`src/rtl/alu_muldiv.sv`:
```
// Multi-cycle radix-2 unsigned multiply/divide unit with start/busy/done handshake.
// Define ALU_MULDIV_SIGNED_EN to enable two's-complement operation selected by op[2].
module alu_muldiv #(
  parameter int WIDTH = 16
) (
  input  logic        clk,
  input  logic        rst_n,
  input  logic        start,
  input  logic [2:0]  op,
  input  logic [15:0] a_in,
  input  logic [15:0] b_in,
  output logic [15:0] out,
  output logic        busy,
  output logic        done,
  output logic [4:0]  flags_out,
  output logic        div_zero
);
  localparam int CW = $clog2(WIDTH);
  localparam logic [1:0] S_IDLE = 2'd0;
  localparam logic [1:0] S_RUN  = 2'd1;
  localparam logic [1:0] S_FIN  = 2'd2;

  logic [1:0]    state_q, state_d;
  logic [CW-1:0] cnt_q, cnt_d;
  logic [1:0]    sel_q, sel_d;
  logic [15:0]   a_q, a_d, am_q, am_d, bm_q, bm_d, rem_q, rem_d, out_q, out_d;
  logic [31:0]   acc_q, acc_d;
  logic [4:0]    flags_q, flags_d;
  logic          busy_q, busy_d, done_q, done_d, dz_q, dz_d;

  logic          accept;
  logic [15:0]   mag_a, mag_b;
  logic [16:0]   mul_sum, rem_sh, diff;
  logic [31:0]   prod_f;
  logic [15:0]   quo_f, rem_f, res;
  logic          carry, ovf;

  assign accept = (state_q == S_IDLE) && start;

`ifdef ALU_MULDIV_SIGNED_EN
  logic qneg_q, qneg_d, rneg_q, rneg_d, sovf_q, sovf_d;

  // Iterate on magnitudes; signs are captured at accept and re-applied in FIN.
  assign mag_a  = (op[2] && a_in[15]) ? -a_in : a_in;
  assign mag_b  = (op[2] && b_in[15]) ? -b_in : b_in;
  assign qneg_d = accept ? (op[2] & (a_in[15] ^ b_in[15])) : qneg_q;
  assign rneg_d = accept ? (op[2] & a_in[15]) : rneg_q;
  assign sovf_d = accept ? ((op == 3'b110) && (a_in == 16'h8000) && (b_in == 16'hFFFF)) : sovf_q;

  assign prod_f = qneg_q ? -acc_q : acc_q;
  assign quo_f  = qneg_q ? -acc_q[15:0] : acc_q[15:0];
  assign rem_f  = rneg_q ? -rem_q : rem_q;
  assign ovf    = dz_q | sovf_q;

  always_ff @(posedge clk or negedge rst_n) begin
    if (!rst_n) begin
      qneg_q <= 1'b0;
      rneg_q <= 1'b0;
      sovf_q <= 1'b0;
    end else begin
      qneg_q <= qneg_d;
      rneg_q <= rneg_d;
      sovf_q <= sovf_d;
    end
  end
`else
  logic unused_op2;
  assign unused_op2 = op[2];
  assign mag_a  = a_in;
  assign mag_b  = b_in;
  assign prod_f = acc_q;
  assign quo_f  = acc_q[15:0];
  assign rem_f  = rem_q;
  assign ovf    = dz_q;
`endif

  // MUL: add multiplicand into the upper half when the multiplier LSB is set, then shift right.
  assign mul_sum = {1'b0, acc_q[31:16]} + (acc_q[0] ? {1'b0, am_q} : 17'h0);
  // DIV: remainder stays below the divisor, so the 17-bit difference sign is the borrow.
  assign rem_sh  = {rem_q, acc_q[15]};
  assign diff    = rem_sh - {1'b0, bm_q};

  always_comb begin
    res   = 16'h0;
    carry = 1'b0;
    case (sel_q)
      2'b00: begin
        res   = prod_f[15:0];
        carry = |prod_f[31:16];
      end
      2'b01:   res = prod_f[31:16];
      2'b10:   res = dz_q ? 16'hFFFF : quo_f;
      default: res = dz_q ? a_q : rem_f;
    endcase
  end

  always_comb begin
    state_d = state_q;
    cnt_d   = cnt_q;
    sel_d   = sel_q;
    a_d     = a_q;
    am_d    = am_q;
    bm_d    = bm_q;
    rem_d   = rem_q;
    acc_d   = acc_q;
    out_d   = out_q;
    flags_d = flags_q;
    busy_d  = busy_q;
    done_d  = 1'b0;
    dz_d    = dz_q;
    case (state_q)
      S_IDLE: begin
        if (start) begin
          a_d     = a_in;
          am_d    = mag_a;
          bm_d    = mag_b;
          sel_d   = op[1:0];
          busy_d  = 1'b1;
          cnt_d   = '0;
          rem_d   = 16'h0;
          dz_d    = op[1] && (b_in == 16'h0);
          acc_d   = op[1] ? {16'h0, mag_a} : {16'h0, mag_b};
          state_d = (op[1] && (b_in == 16'h0)) ? S_FIN : S_RUN;
        end
      end
      S_RUN: begin
        if (sel_q[1]) begin
          acc_d = {16'h0, acc_q[14:0], ~diff[16]};
          rem_d = diff[16] ? rem_sh[15:0] : diff[15:0];
        end else begin
          acc_d = {mul_sum, acc_q[15:1]};
        end
        cnt_d = cnt_q + 1'b1;
        if (cnt_q == CW'(WIDTH - 1)) state_d = S_FIN;
      end
      S_FIN: begin
        out_d   = res;
        flags_d = {^res, ovf, res[15], carry, ~|res};
        done_d  = 1'b1;
        busy_d  = 1'b0;
        state_d = S_IDLE;
      end
      default: state_d = S_IDLE;
    endcase
  end

  always_ff @(posedge clk or negedge rst_n) begin
    if (!rst_n) begin
      state_q <= S_IDLE;
      cnt_q   <= '0;
      sel_q   <= 2'b00;
      a_q     <= 16'h0;
      am_q    <= 16'h0;
      bm_q    <= 16'h0;
      rem_q   <= 16'h0;
      acc_q   <= 32'h0;
      out_q   <= 16'h0;
      flags_q <= 5'h0;
      busy_q  <= 1'b0;
      done_q  <= 1'b0;
      dz_q    <= 1'b0;
    end else begin
      state_q <= state_d;
      cnt_q   <= cnt_d;
      sel_q   <= sel_d;
      a_q     <= a_d;
      am_q    <= am_d;
      bm_q    <= bm_d;
      rem_q   <= rem_d;
      acc_q   <= acc_d;
      out_q   <= out_d;
      flags_q <= flags_d;
      busy_q  <= busy_d;
      done_q  <= done_d;
      dz_q    <= dz_d;
    end
  end

  assign out       = out_q;
  assign busy      = busy_q;
  assign done      = done_q;
  assign flags_out = flags_q;
  assign div_zero  = dz_q;
endmodule

```
`config.mk`:
```
export PLATFORM = asap7
export DESIGN_NAME = alu_muldiv
export DESIGN_NICKNAME = d
export VERILOG_FILES = /design/src/rtl/alu_muldiv.sv
export SDC_FILE = /design/constraint.sdc
export NUM_CORES = 1
export LEC_CHECK = 0
export ABC_CLOCK_PERIOD_IN_PS = 890
export BUFFER_PORTS_ARGS = -buffer_cell BUFx2_ASAP7_75t_R
export CORE_ASPECT_RATIO = 0.8
export CORE_UTILIZATION = 35
export CORNER = WC
export CTS_BUF_LIST = BUFx16f_ASAP7_75t_R
export DETAILED_ROUTE_END_ITERATION = 7
export PLACE_DENSITY = 0.57
export SYNTH_ARGS = -nofsm -noshare
export SYNTH_HDL_FRONTEND = slang
export SYNTH_SLANG_ARGS = --single-unit
```
`constraint.sdc`:
```
# times in ps, capacitances in fF
create_clock -name clk -period 890 [get_ports clk]
set_input_delay 178 -clock clk [delete_from_list [all_inputs] [get_ports clk]]
set_output_delay 178 -clock clk [all_outputs]
set_load 2 [all_outputs]
```
==> key figures, run 1 <==
Worst setup path
  – Worst reg2reg setup slack: roughly 170 ps
  – Worst EP required: roughly 930 ps
  – Max Fanout on Critical Path: 13
  – FF-to-FF path depth: 10
  – Worst EP arrival: approximately 760 ps
  – CP Class: flop to flop
  – Crit end category: flop
  – FF-to-FF Start: sel_q[0]$_DFFE_PN0P_
  – CP Launch Type: flop
  – RR Endpoint: flags_out[4]$_DFFE_PN0P_

Power
  – Pint: about 520 uW
  – Power Density: 6600 nW/um^2
  – Lkg Pwr: between 1000 and 1500 nW
  – Net switching power: 420 uW
  – Clock network power share: a little under an eighth
  – VDD IR-drop max: between 3 and 4 mV
  – Gate power share: 61.8%
  – Seq pwr share: 26.7%
  – Sw Share: between 40% and 50%

GRT
  – Total GRT Usage: under 10%
  – Largest net degree at the start of global routing: 61
  – Vias in the first global route: ~8,500
  – First-pass GRT wire length: approximately 4.9 mm
  – Grt ovf: 0

Routing
  – Final WL: around 3.3 mm
  – DRT antenna net count: 0
  – Drt pass-1 iters: 4
  – # DRC: 0
  – Initial DRC Count: just under 300
  – Wirelength per Cell: 2.63 um
  – Via density: about 8.0
  – Via count: about 10,000

Die
  – Chip Height: slightly below 20 um
  – Rows: 63
  – Die ar.: ~460 sq um
  – Io pins: 62
  – Core area: between 300 and 400 sq um
  – Initial Util: between 30% and 40%
  – Chip width: between 20 and 25 um

Logic synthesis
  – Largest cells by area after synthesis: DFFASRHQNx1, AO21x1, AND2x2, XNOR2x2, BUFx2
  – Sequential element share of the synthesized area: between 30% and 40%
  – Post-Syn Area: between 100 and 150 sq um
  – Top-count cell post-synth: AO21x1
  – Synth unique cells: 44
  – YS warnings: 1
  – Yosys top cell by area: DFFASRHQNx1
  – Most frequent cells after synthesis: AO21x1, DFFASRHQNx1, AND2x2
  – Area share of the largest cell type after synthesis: a little under a third
  – Top FF cell, synth: DFFASRHQNx1
  – Async set or reset register ratio after synthesis: 100%
  – Syn avg cell area: around 0.13 sq um
  – Post-Syn Instances: just over 1,000
  – Flops & latches, synth: between 100 and 150

Layout
  – Reg area: 42.1 sq um
  – Final Net Count: about 1,200
  – Multi-input gate area: ~78 sq um
  – Area growth, synth to finish: 8.36%
  – ANT cells: 0
  – Core Util, Final: roughly 39%
  – # fillers: between 1,500 and 2,000
  – Share of cells above drive strength 1: roughly 30%

STA
  – Setup violations, final: 0
  – Fin. Hold Viols: 0
  – Final number of max-transition violations: 0
  – Worst-Margin Slew: 248 ps
  – Slew Limit Headroom: between 20% and 30%
  – Setup TNS: 0 ps
  – Tcrit/Tclk final: between 80% and 90%
  – RSZ-0062 raised after global routing: no
  – Minimum clock period: just over 700 ps
  – Fmax: about 1400 MHz
  – Skew final: 7.76 ps

Placed design
  – DP HPWL: 2.49 mm
  – Placer congestion estimate: around 0.6
  – Port Buf Inserts: 60

Clocking
  – Post CTS Setup Buffer Count: 0
  – CTS Sinks: around 110
  – Post-CTS Resized: 0
  – H-tree levels: 3
  – CTS Hold Bufs: 0
  – Root buf cell: BUFx16f
  – Number of buffers on the longest clock path: 2
  – Clk slew on worst S/H paths: ~19 ps
  – CTS tree: done
  – TritonCTS buffer count: 9
  – Worst-skew pair later-pin latency: between 70 and 80 ps

Hold path
  – Hold Path Depth: 1
  – Hold Crit Class: flop to flop
  – Hold EP: flags_out[2]$_DFFE_PN0P_
  – Hold Crit Start: flags_out[2]$_DFFE_PN0P_

Run status
  – Status: finished clean

Flow run
  – Max cap viols: 0
worst max-delay path by stage:
stage	from	to	slack (ps)	cells after the start
floorplan	bm_q[0]$_DFFE_PN0P_	rem_f[2]$_DFFE_PN0P_	298	12
global placement	sel_q[0]$_DFFE_PN0P_	flags_out[4]$_DFFE_PN0P_	180	10
detailed placement	sel_q[0]$_DFFE_PN0P_	flags_out[4]$_DFFE_PN0P_	180	10
CTS	sel_q[0]$_DFFE_PN0P_	flags_out[4]$_DFFE_PN0P_	174	10
global route	sel_q[0]$_DFFE_PN0P_	flags_out[4]$_DFFE_PN0P_	149	10
finish	sel_q[0]$_DFFE_PN0P_	flags_out[4]$_DFFE_PN0P_	169	10
cells in the final DEF (no fill, tap or decap), types with 12 or more instances in the layout:
cell / instances
AND2x2: 88
OR2x2: 30
AO22x1: 18
AND3x1: 17
DFFASRHQNx1: 111
OA211x2: 16
XOR2x2: 19
AO21x1: 144
AOI22x1: 12
OAI21x1: 20
AOI21x1: 25
MAJx2: 12
OA21x2: 28
NOR2x1: 53
XNOR2x2: 40
INVx1: 82
AO32x1: 36
OR3x1: 33
NAND2x1: 44
TIEHIx1: 111
AND4x1: 21
AO221x1: 15
BUFx2: 69
cells by family after synthesis:
kind of cell,share of synthesized area (%)
compound gates,29.2
xor+xnor,7.59
fa+ha+maj,1.35
buf+inv,8.45
flops,32.0
other cells,0.0332
simple gates,21.4
per-stage QoR:
stage	power (mW)	setup slack (ps)	cell area [sq um]	hold slack (ps)	cells
4_1_cts	0.940	174	143	83.8	1249
5_1_grt	0.979	149	143	86.8	1249
3_3_place_gp	0.827	180	138	83.3	1233
3_5_place_dp	0.831	180	138	84.0	1233
2_1_floorplan	0.766	298	136	79.0	1125
6_report	0.942	169	143	83.7	1249
flip-flops by register name, summed over array words and instances (netlist names):
signal     flops
busy           1
state_q        2
flags_out      5
bm_q          16
am_q          16
out           15
div_zero       1
acc_q         32
done           1
sel_q          2
cnt_q          4
rem_f         16
power by group through the flow:
stage	clock network (mW)	registers, mW	logic [mW]
after global placement	0	0.252	0.576
final	0.109	0.251	0.582
after floorplan	0	0.215	0.551
after CTS	0.109	0.249	0.581
after global routing	0.113	0.255	0.611
after detailed placement	0	0.251	0.580
critical path, stage by stage (launching register included):
cell and delay [ps]:
DFFASRHQNx1 151, NOR2x1 95, BUFx2 84, AO21x1 41, OA21x2 42, NOR3x1 30
OA211x2 63, OA211x2 55, OR4x1 63, NAND3x1 30, AO31x2 33
area by class of cell:
type	instances	area share (%)
Multi-Input combinational cell	725	54.9
Sequential cell	111	29.5
Timing Repair Buffer	74	3.96
Tie cell	111	3.40
Inverter	86	2.68
Tap cell	126	2.58
Clock buffer	9	2.02
Clock inverter	7	0.910
metal layers:
| metal | wire [um] | track usage (%) | vias up |
|---|---|---|---|
| M1 | - | - | 3623 |
| M4 | 320 | 2.23 | 30 |
| M2 | 1530 | 24.3 | 5715 |
| M3 | 1400 | 15.1 | 612 |
| M5 | 33 | 1.30 | 0 |
| M7 | 0 | 0 | - |
| M6 | 0 | 0 | 0 |
(Power assumes the default switching activity.)
==> inputs of run 2 (changes only) <==
- ABC_AREA: unset -> 1
- ABC_CLOCK_PERIOD_IN_PS: 890 -> 686
- clock period: 890 -> 686 ps (I/O delays scaled with it)
==> key figures, run 2 <==
Run status
  – Status: finished clean

Clocking
  – H-tree levels: 3
  – CTS Sinks: around 110
  – Post CTS Setup Buffer Count: 0
  – CTS Hold Bufs: 0
  – CTS tree: done
  – Worst-skew pair later-pin latency: approximately 71 ps
  – Number of buffers on the longest clock path: 2
  – TritonCTS buffer count: 9
  – Post-CTS Resized: 0
  – Root buf cell: BUFx16f
  – Clk slew on worst S/H paths: slightly above 20 ps

Placed design
  – DP HPWL: roughly 2.3 mm
  – Port Buf Inserts: 60
  – Placer congestion estimate: a little under 0.6
  – Post-DP Area: between 100 and 150 sq um

Die
  – Initial Util: 35.3%
  – Io pins: 62
  – Chip width: between 20 and 25 um
  – Rows: 63
  – Die ar.: roughly 450 sq um
  – Chip Height: about 19 um
  – Core area: between 300 and 400 sq um

Layout
  – Largest Register: acc_q
  – Multi-input gate area: roughly 75 sq um
  – ANT cells: 0
  – Max reg flops: 32
  – Reg area: between 40 and 50 sq um
  – Most frequent cells in the layout: INVx1, NOR2x1, AO21x1
  – Share of cells above drive strength 1: 23.3%
  – Final Net Count: around 1,200
  – Fin area: between 100 and 150 sq um
  – Area growth, synth to finish: 11.1%
  – # fillers: between 1,500 and 2,000
  – Most common cell after layout, fill and taps aside: INVx1

STA
  – Setup violations, final: 0
  – Final number of max-transition violations: 0
  – Minimum clock period: around 600 ps
  – Worst-Margin Slew: between 200 and 250 ps
  – Skew final: between 6 and 7 ps
  – RSZ-0062 raised after global routing: no
  – Fmax: 1660 MHz
  – Slew Limit Headroom: ~27%
  – Tcrit/Tclk final: 87.6%
  – Setup TNS: 0 ps
  – Fin. Hold Viols: 0

Logic synthesis
  – Yosys top cell by area: DFFASRHQNx1
  – Sequential element share of the synthesized area: 32.9%
  – YS warnings: 1
  – Async set or reset register ratio after synthesis: 100%
  – Top-count cell post-synth: INVx1
  – Top FF cell, synth: DFFASRHQNx1
  – Flops & latches, synth: 111
  – Post-Syn Area: ~130 sq um
  – Largest cells by area after synthesis: DFFASRHQNx1, NOR2x1, AO21x1, NAND2x1, OAI21x1
  – Area share of the largest cell type after synthesis: 32.9%
  – Post-Syn Instances: slightly above 1,000
  – Syn avg cell area: between 0.1 and 0.15 sq um
  – Most frequent cells after synthesis: INVx1, NOR2x1, AO21x1
  – Synth unique cells: 43

Worst setup path
  – CP Depth: 10
  – CP cell instances: NOR2x1 -> BUFx3 -> NOR2x1 -> NOR2x1 -> NAND2x1 -> XNOR2x2 -> XOR2x2 -> XOR2x1 -> XOR2x1 -> OAI21x1
  – CP Launch Type: flop
  – CP max-delay cell: DFFASRHQNx1
  – FF-to-FF Start: sel_q[1]$_DFFE_PN0P_
  – Worst reg2reg setup slack: 85 ps
  – Most used cell along the critical path: NOR2x1
  – Critical Path Max Stage Delay: about 140 ps
  – Worst EP arrival: ~630 ps
  – Top delay family on crit path: XOR/XNOR gates
  – FF-to-FF path depth: 10
  – RR Endpoint: flags_out[4]$_DFFE_PN0P_
  – Setup crit end: flags_out[4]$_DFFE_PN0P_
  – WP buf/inv: 1
  – CP Class: flop to flop
  – Worst EP required: a little over 700 ps
  – Start point of the critical path: sel_q[1]$_DFFE_PN0P_
  – Crit end category: flop
  – Max Fanout on Critical Path: 11

Flow run
  – Max cap viols: 0

Routing
  – Initial DRC Count: between 200 and 250
  – M4 WL: approximately 310 um
  – Via density: around 6.9
  – DR WL M3: 1.26 mm
  – # DRC: 0
  – DRT antenna net count: 0
  – Via count: 9,140
  – Drt pass-1 iters: 4
  – Wirelength per Cell: approximately 2.3 um
  – M2 WL: 1.39 mm
  – Final WL: ~3.0 mm

GRT
  – Total GRT Usage: a little over 8%
  – Vias in the first global route: 8,001
  – First-pass GRT wire length: 4.52 mm
  – Largest net degree at the start of global routing: 67
  – Grt ovf: 0

Power
  – VDD IR-drop max: ~4.2 mV
  – Lkg Pwr: 1380 nW
  – Pwr Total: approximately 1.3 mW
  – Power Density: about 9500 nW/um^2

Hold path
  – Hold Crit Class: input pin to async pin
==> run 2: worst register-to-register path, stage delays in order (launching register included) <==
cell and delay, ps:
DFFASRHQNx1 143, NOR2x1 50, BUFx3 60, NOR2x1 27
NOR2x1 23, NAND2x1 45, XNOR2x2 71, XOR2x2 43
XOR2x1 41, XOR2x1 41, OAI21x1 18
==> run 2: cell families after synthesis <==
logic type	synth area share, %
DFF	32.9
buffers and inverters	8.41
xor gates and xnor gates	6.45
other	0.0342
adders and majority gates	0.672
AOI/OAI and AO/OA	24.2
and+or+nand+nor	27.4
==> run 2: routing by layer <==
| layer | GRT usage [%] | share of wire (%) | up-vias |
|---|---|---|---|
| M3 | 14.0 | 42 | 416 |
| M1 | - | - | 3517 |
| M4 | 3.05 | 10 | 27 |
| M2 | 21.9 | 47 | 5180 |
| M6 | 0 | 0 | 0 |
| M5 | 1.13 | 0.97 | 0 |
| M7 | 0 | 0 | - |
==> run 2: metrics by stage <==
stage,hold slack (ps),util (%),std cells,worst slack [ps]
after floorplan,82.7,-,1147,143
after CTS,95.1,39.2,1323,88.8
after detailed placement,94.1,38.2,1308,91.6
final,96.3,39.2,1323,84.9
after global routing,95.0,39.2,1323,60.3
after global placement,94.5,38.2,1308,94.4
==> run 2: layout make-up <==
type                            instances  area share, %
Timing Repair Buffer                   83           4.40
Clock inverter                          6          0.553
Tie cell                              111           3.41
Clock buffer                            9           2.03
Inverter                              148           4.64
Tap cell                              126           2.58
Sequential cell                       111           29.6
Multi-Input combinational cell        729           52.8
==> run 2: worst min-delay path by stage <==
stage                                      from                     to  slack (ps)
after detailed placement  acc_q[31]$_DFFE_PN0P_  acc_q[31]$_DFFE_PN0P_          94
after CTS                               a_in[8]    am_q[8]$_DFFE_PN0P_          95
after global placement    acc_q[31]$_DFFE_PN0P_  acc_q[31]$_DFFE_PN0P_          94
after floorplan           acc_q[31]$_DFFE_PN0P_  acc_q[31]$_DFFE_PN0P_          83
final                                     rst_n         done$_DFF_PN0_          96
after global routing                    a_in[8]    am_q[8]$_DFFE_PN0P_          95
==> run 2: power by group <==
part           total (mW)  leakage [nW]  internal, mW  switching (mW)
registers           0.293           246         0.231          0.0614
clock network       0.137          73.1        0.0746          0.0625
logic               0.918          1060         0.421           0.496
total                1.35          1380         0.726           0.620
==> inputs of run 3 (changes only) <==
- CTS_BUF_LIST: BUFx16f_ASAP7_75t_R -> BUFx8_ASAP7_75t_R
==> key figures, run 3 (synthesized netlist as in run 2, its figures left out) <==
Layout
  – Share of cells above drive strength 1: around a quarter
  – Most frequent cells in the layout: INVx1, NOR2x1, AO21x1
  – Most common cell after layout, fill and taps aside: INVx1
  – Reg area: ~42 sq um
  – # fillers: around 1,900
  – Area growth, synth to finish: 10.2%
  – Largest Register: acc_q
  – Final Net Count: 1,232
  – ANT cells: 0
  – Max reg flops: 32
  – Multi-input gate area: between 70 and 80 sq um

Routing
  – Final WL: 2.99 mm
  – DR WL M3: 1.27 mm
  – Via count: between 9,000 and 10,000
  – M4 WL: between 200 and 300 um
  – Initial DRC Count: around 170
  – DRT antenna net count: 0
  – Drt pass-1 iters: 3
  – M2 WL: around 1.4 mm
  – Wirelength per Cell: ~2.3 um
  – Max layer used: M5
  – Via density: between 6 and 7
  – # DRC: 0

Power
  – VDD IR-drop max: ~5.0 mV
  – Power Density: around 9300 nW/um^2
  – Lkg Pwr: 1350 nW

Clocking
  – CTS tree: done
  – Number of buffers on the longest clock path: 2
  – Post-CTS Resized: 0
  – Root buf cell: BUFx8
  – CTS Hold Bufs: 0
  – Post CTS Setup Buffer Count: 0
  – Clk slew on worst S/H paths: about 32 ps
  – H-tree levels: 3
  – TritonCTS buffer count: 9
  – Worst-skew pair later-pin latency: 85 ps
  – CTS Sinks: 111

Worst setup path
  – CP Class: flop to flop
  – Critical Path Max Stage Delay: approximately 150 ps
  – CP max-delay cell: DFFASRHQNx1
  – CP Launch Type: flop
  – Crit end category: flop
  – CP cell instances: NOR2x1 -> BUFx3 -> NOR2x1 -> NOR2x1 -> NAND2x1 -> XNOR2x2 -> XOR2x2 -> XOR2x1 -> XOR2x1 -> OAI21x1
  – Most used cell along the critical path: NOR2x1
  – Worst EP arrival: roughly 650 ps
  – Max Fanout on Critical Path: 11
  – Worst EP required: between 700 and 800 ps

STA
  – Fmax: 1650 MHz
  – Final number of max-transition violations: 0
  – Worst-Margin Slew: between 200 and 250 ps
  – Minimum clock period: roughly 600 ps
  – Skew final: between 6 and 7 ps
  – Fin. Hold Viols: 0
  – WHS: between 70 and 80 ps
  – RSZ-0062 raised after global routing: no
  – Slew Limit Headroom: just over 30%
  – Setup TNS: 0 ps
  – Setup violations, final: 0
  – Tcrit/Tclk final: slightly below 90%

Hold path
  – Hold Crit Class: input pin to async pin

Placed design
  – Placer congestion estimate: between 0.5 and 0.6
  – Port Buf Inserts: 60
  – DP HPWL: 2.32 mm

GRT
  – Total GRT Usage: approximately 8%
  – Vias in the first global route: around 8,000
  – First-pass GRT wire length: 4.51 mm
  – Grt ovf: 0
  – Largest net degree at the start of global routing: between 60 and 70

Die
  – Rows: 63
  – Chip Height: about 19 um
  – Die ar.: approximately 450 sq um
  – Chip width: about 23 um
  – Io pins: just over 60
  – Core area: 363 sq um
  – Initial Util: 35.3%

Flow run
  – Max cap viols: 0

Run status
  – Status: finished clean
## run 3: changes by cell type in the layout (fill, tap and decap cells not counted), sizes merged
cell / change
BUF: +1
INV: -1
## run 3: stage by stage
stage	cells	total power [mW]	setup slack (ps)	area (sq um)	utilization, %
2_1_floorplan	1147	1.11	143	133	-
3_3_place_gp	1308	1.21	94.4	139	38.2
3_5_place_dp	1308	1.21	91.6	139	38.2
4_1_cts	1323	1.31	88.3	141	38.9
5_1_grt	1323	1.37	59.7	141	38.9
6_report	1323	1.31	81.5	141	38.9
## run 3: worst max-delay path: cells and delay by family, from the launching register on
family / cells / cell delay, ps
AOI/OAI and AO/OA: 1 / 18
DFF: 1 / 147
xor gates and xnor gates: 4 / 194
buffers and inverters: 1 / 60
and+or+nand+nor: 4 / 141
## run 3: worst paths after layout
kind                                             to                   from  depth (start not counted)  slack [ps]
setup / recovery           flags_out[4]$_DFFE_PN0P_   sel_q[1]$_DFFE_PN0P_                         10          82
hold / removal                       done$_DFF_PN0_                  rst_n                          1          79
setup reg to reg           flags_out[4]$_DFFE_PN0P_   sel_q[1]$_DFFE_PN0P_                         10          82
hold reg to reg               acc_q[31]$_DFFE_PN0P_  acc_q[31]$_DFFE_PN0P_                          1          96
max in group asynchronous      rem_f[5]$_DFFE_PN0P_                  rst_n                          2         426
min in group clk                am_q[8]$_DFFE_PN0P_                a_in[8]                          2          81
## run 3: routing by layer
| metal | track usage, % | up-vias |
|---|---|---|
| M7 | 0 | - |
| M6 | 0 | 0 |
| M5 | 1.05 | 0 |
| M4 | 3.15 | 29 |
| M3 | 13.9 | 392 |
| M2 | 21.8 | 5162 |
| M1 | - | 3517 |
## run 3: area by class of cell
cell class                 count  share of cell area [%]
multi-input combinational    729                    53.3
tap                          126                    2.60
inverter                     148                    4.68
tie                          111                    3.44
clock buffer                  10                    1.24
timing repair buffer          83                    4.44
clock inverter                 5                   0.517
sequential                   111                    29.8
## run 3: report_power, final
part           leakage [nW]  internal [mW]  switching, mW
Combinational          1060          0.421          0.496
Sequential              246          0.230         0.0615
Clock                  41.7         0.0427         0.0556
Total                  1350          0.693          0.613
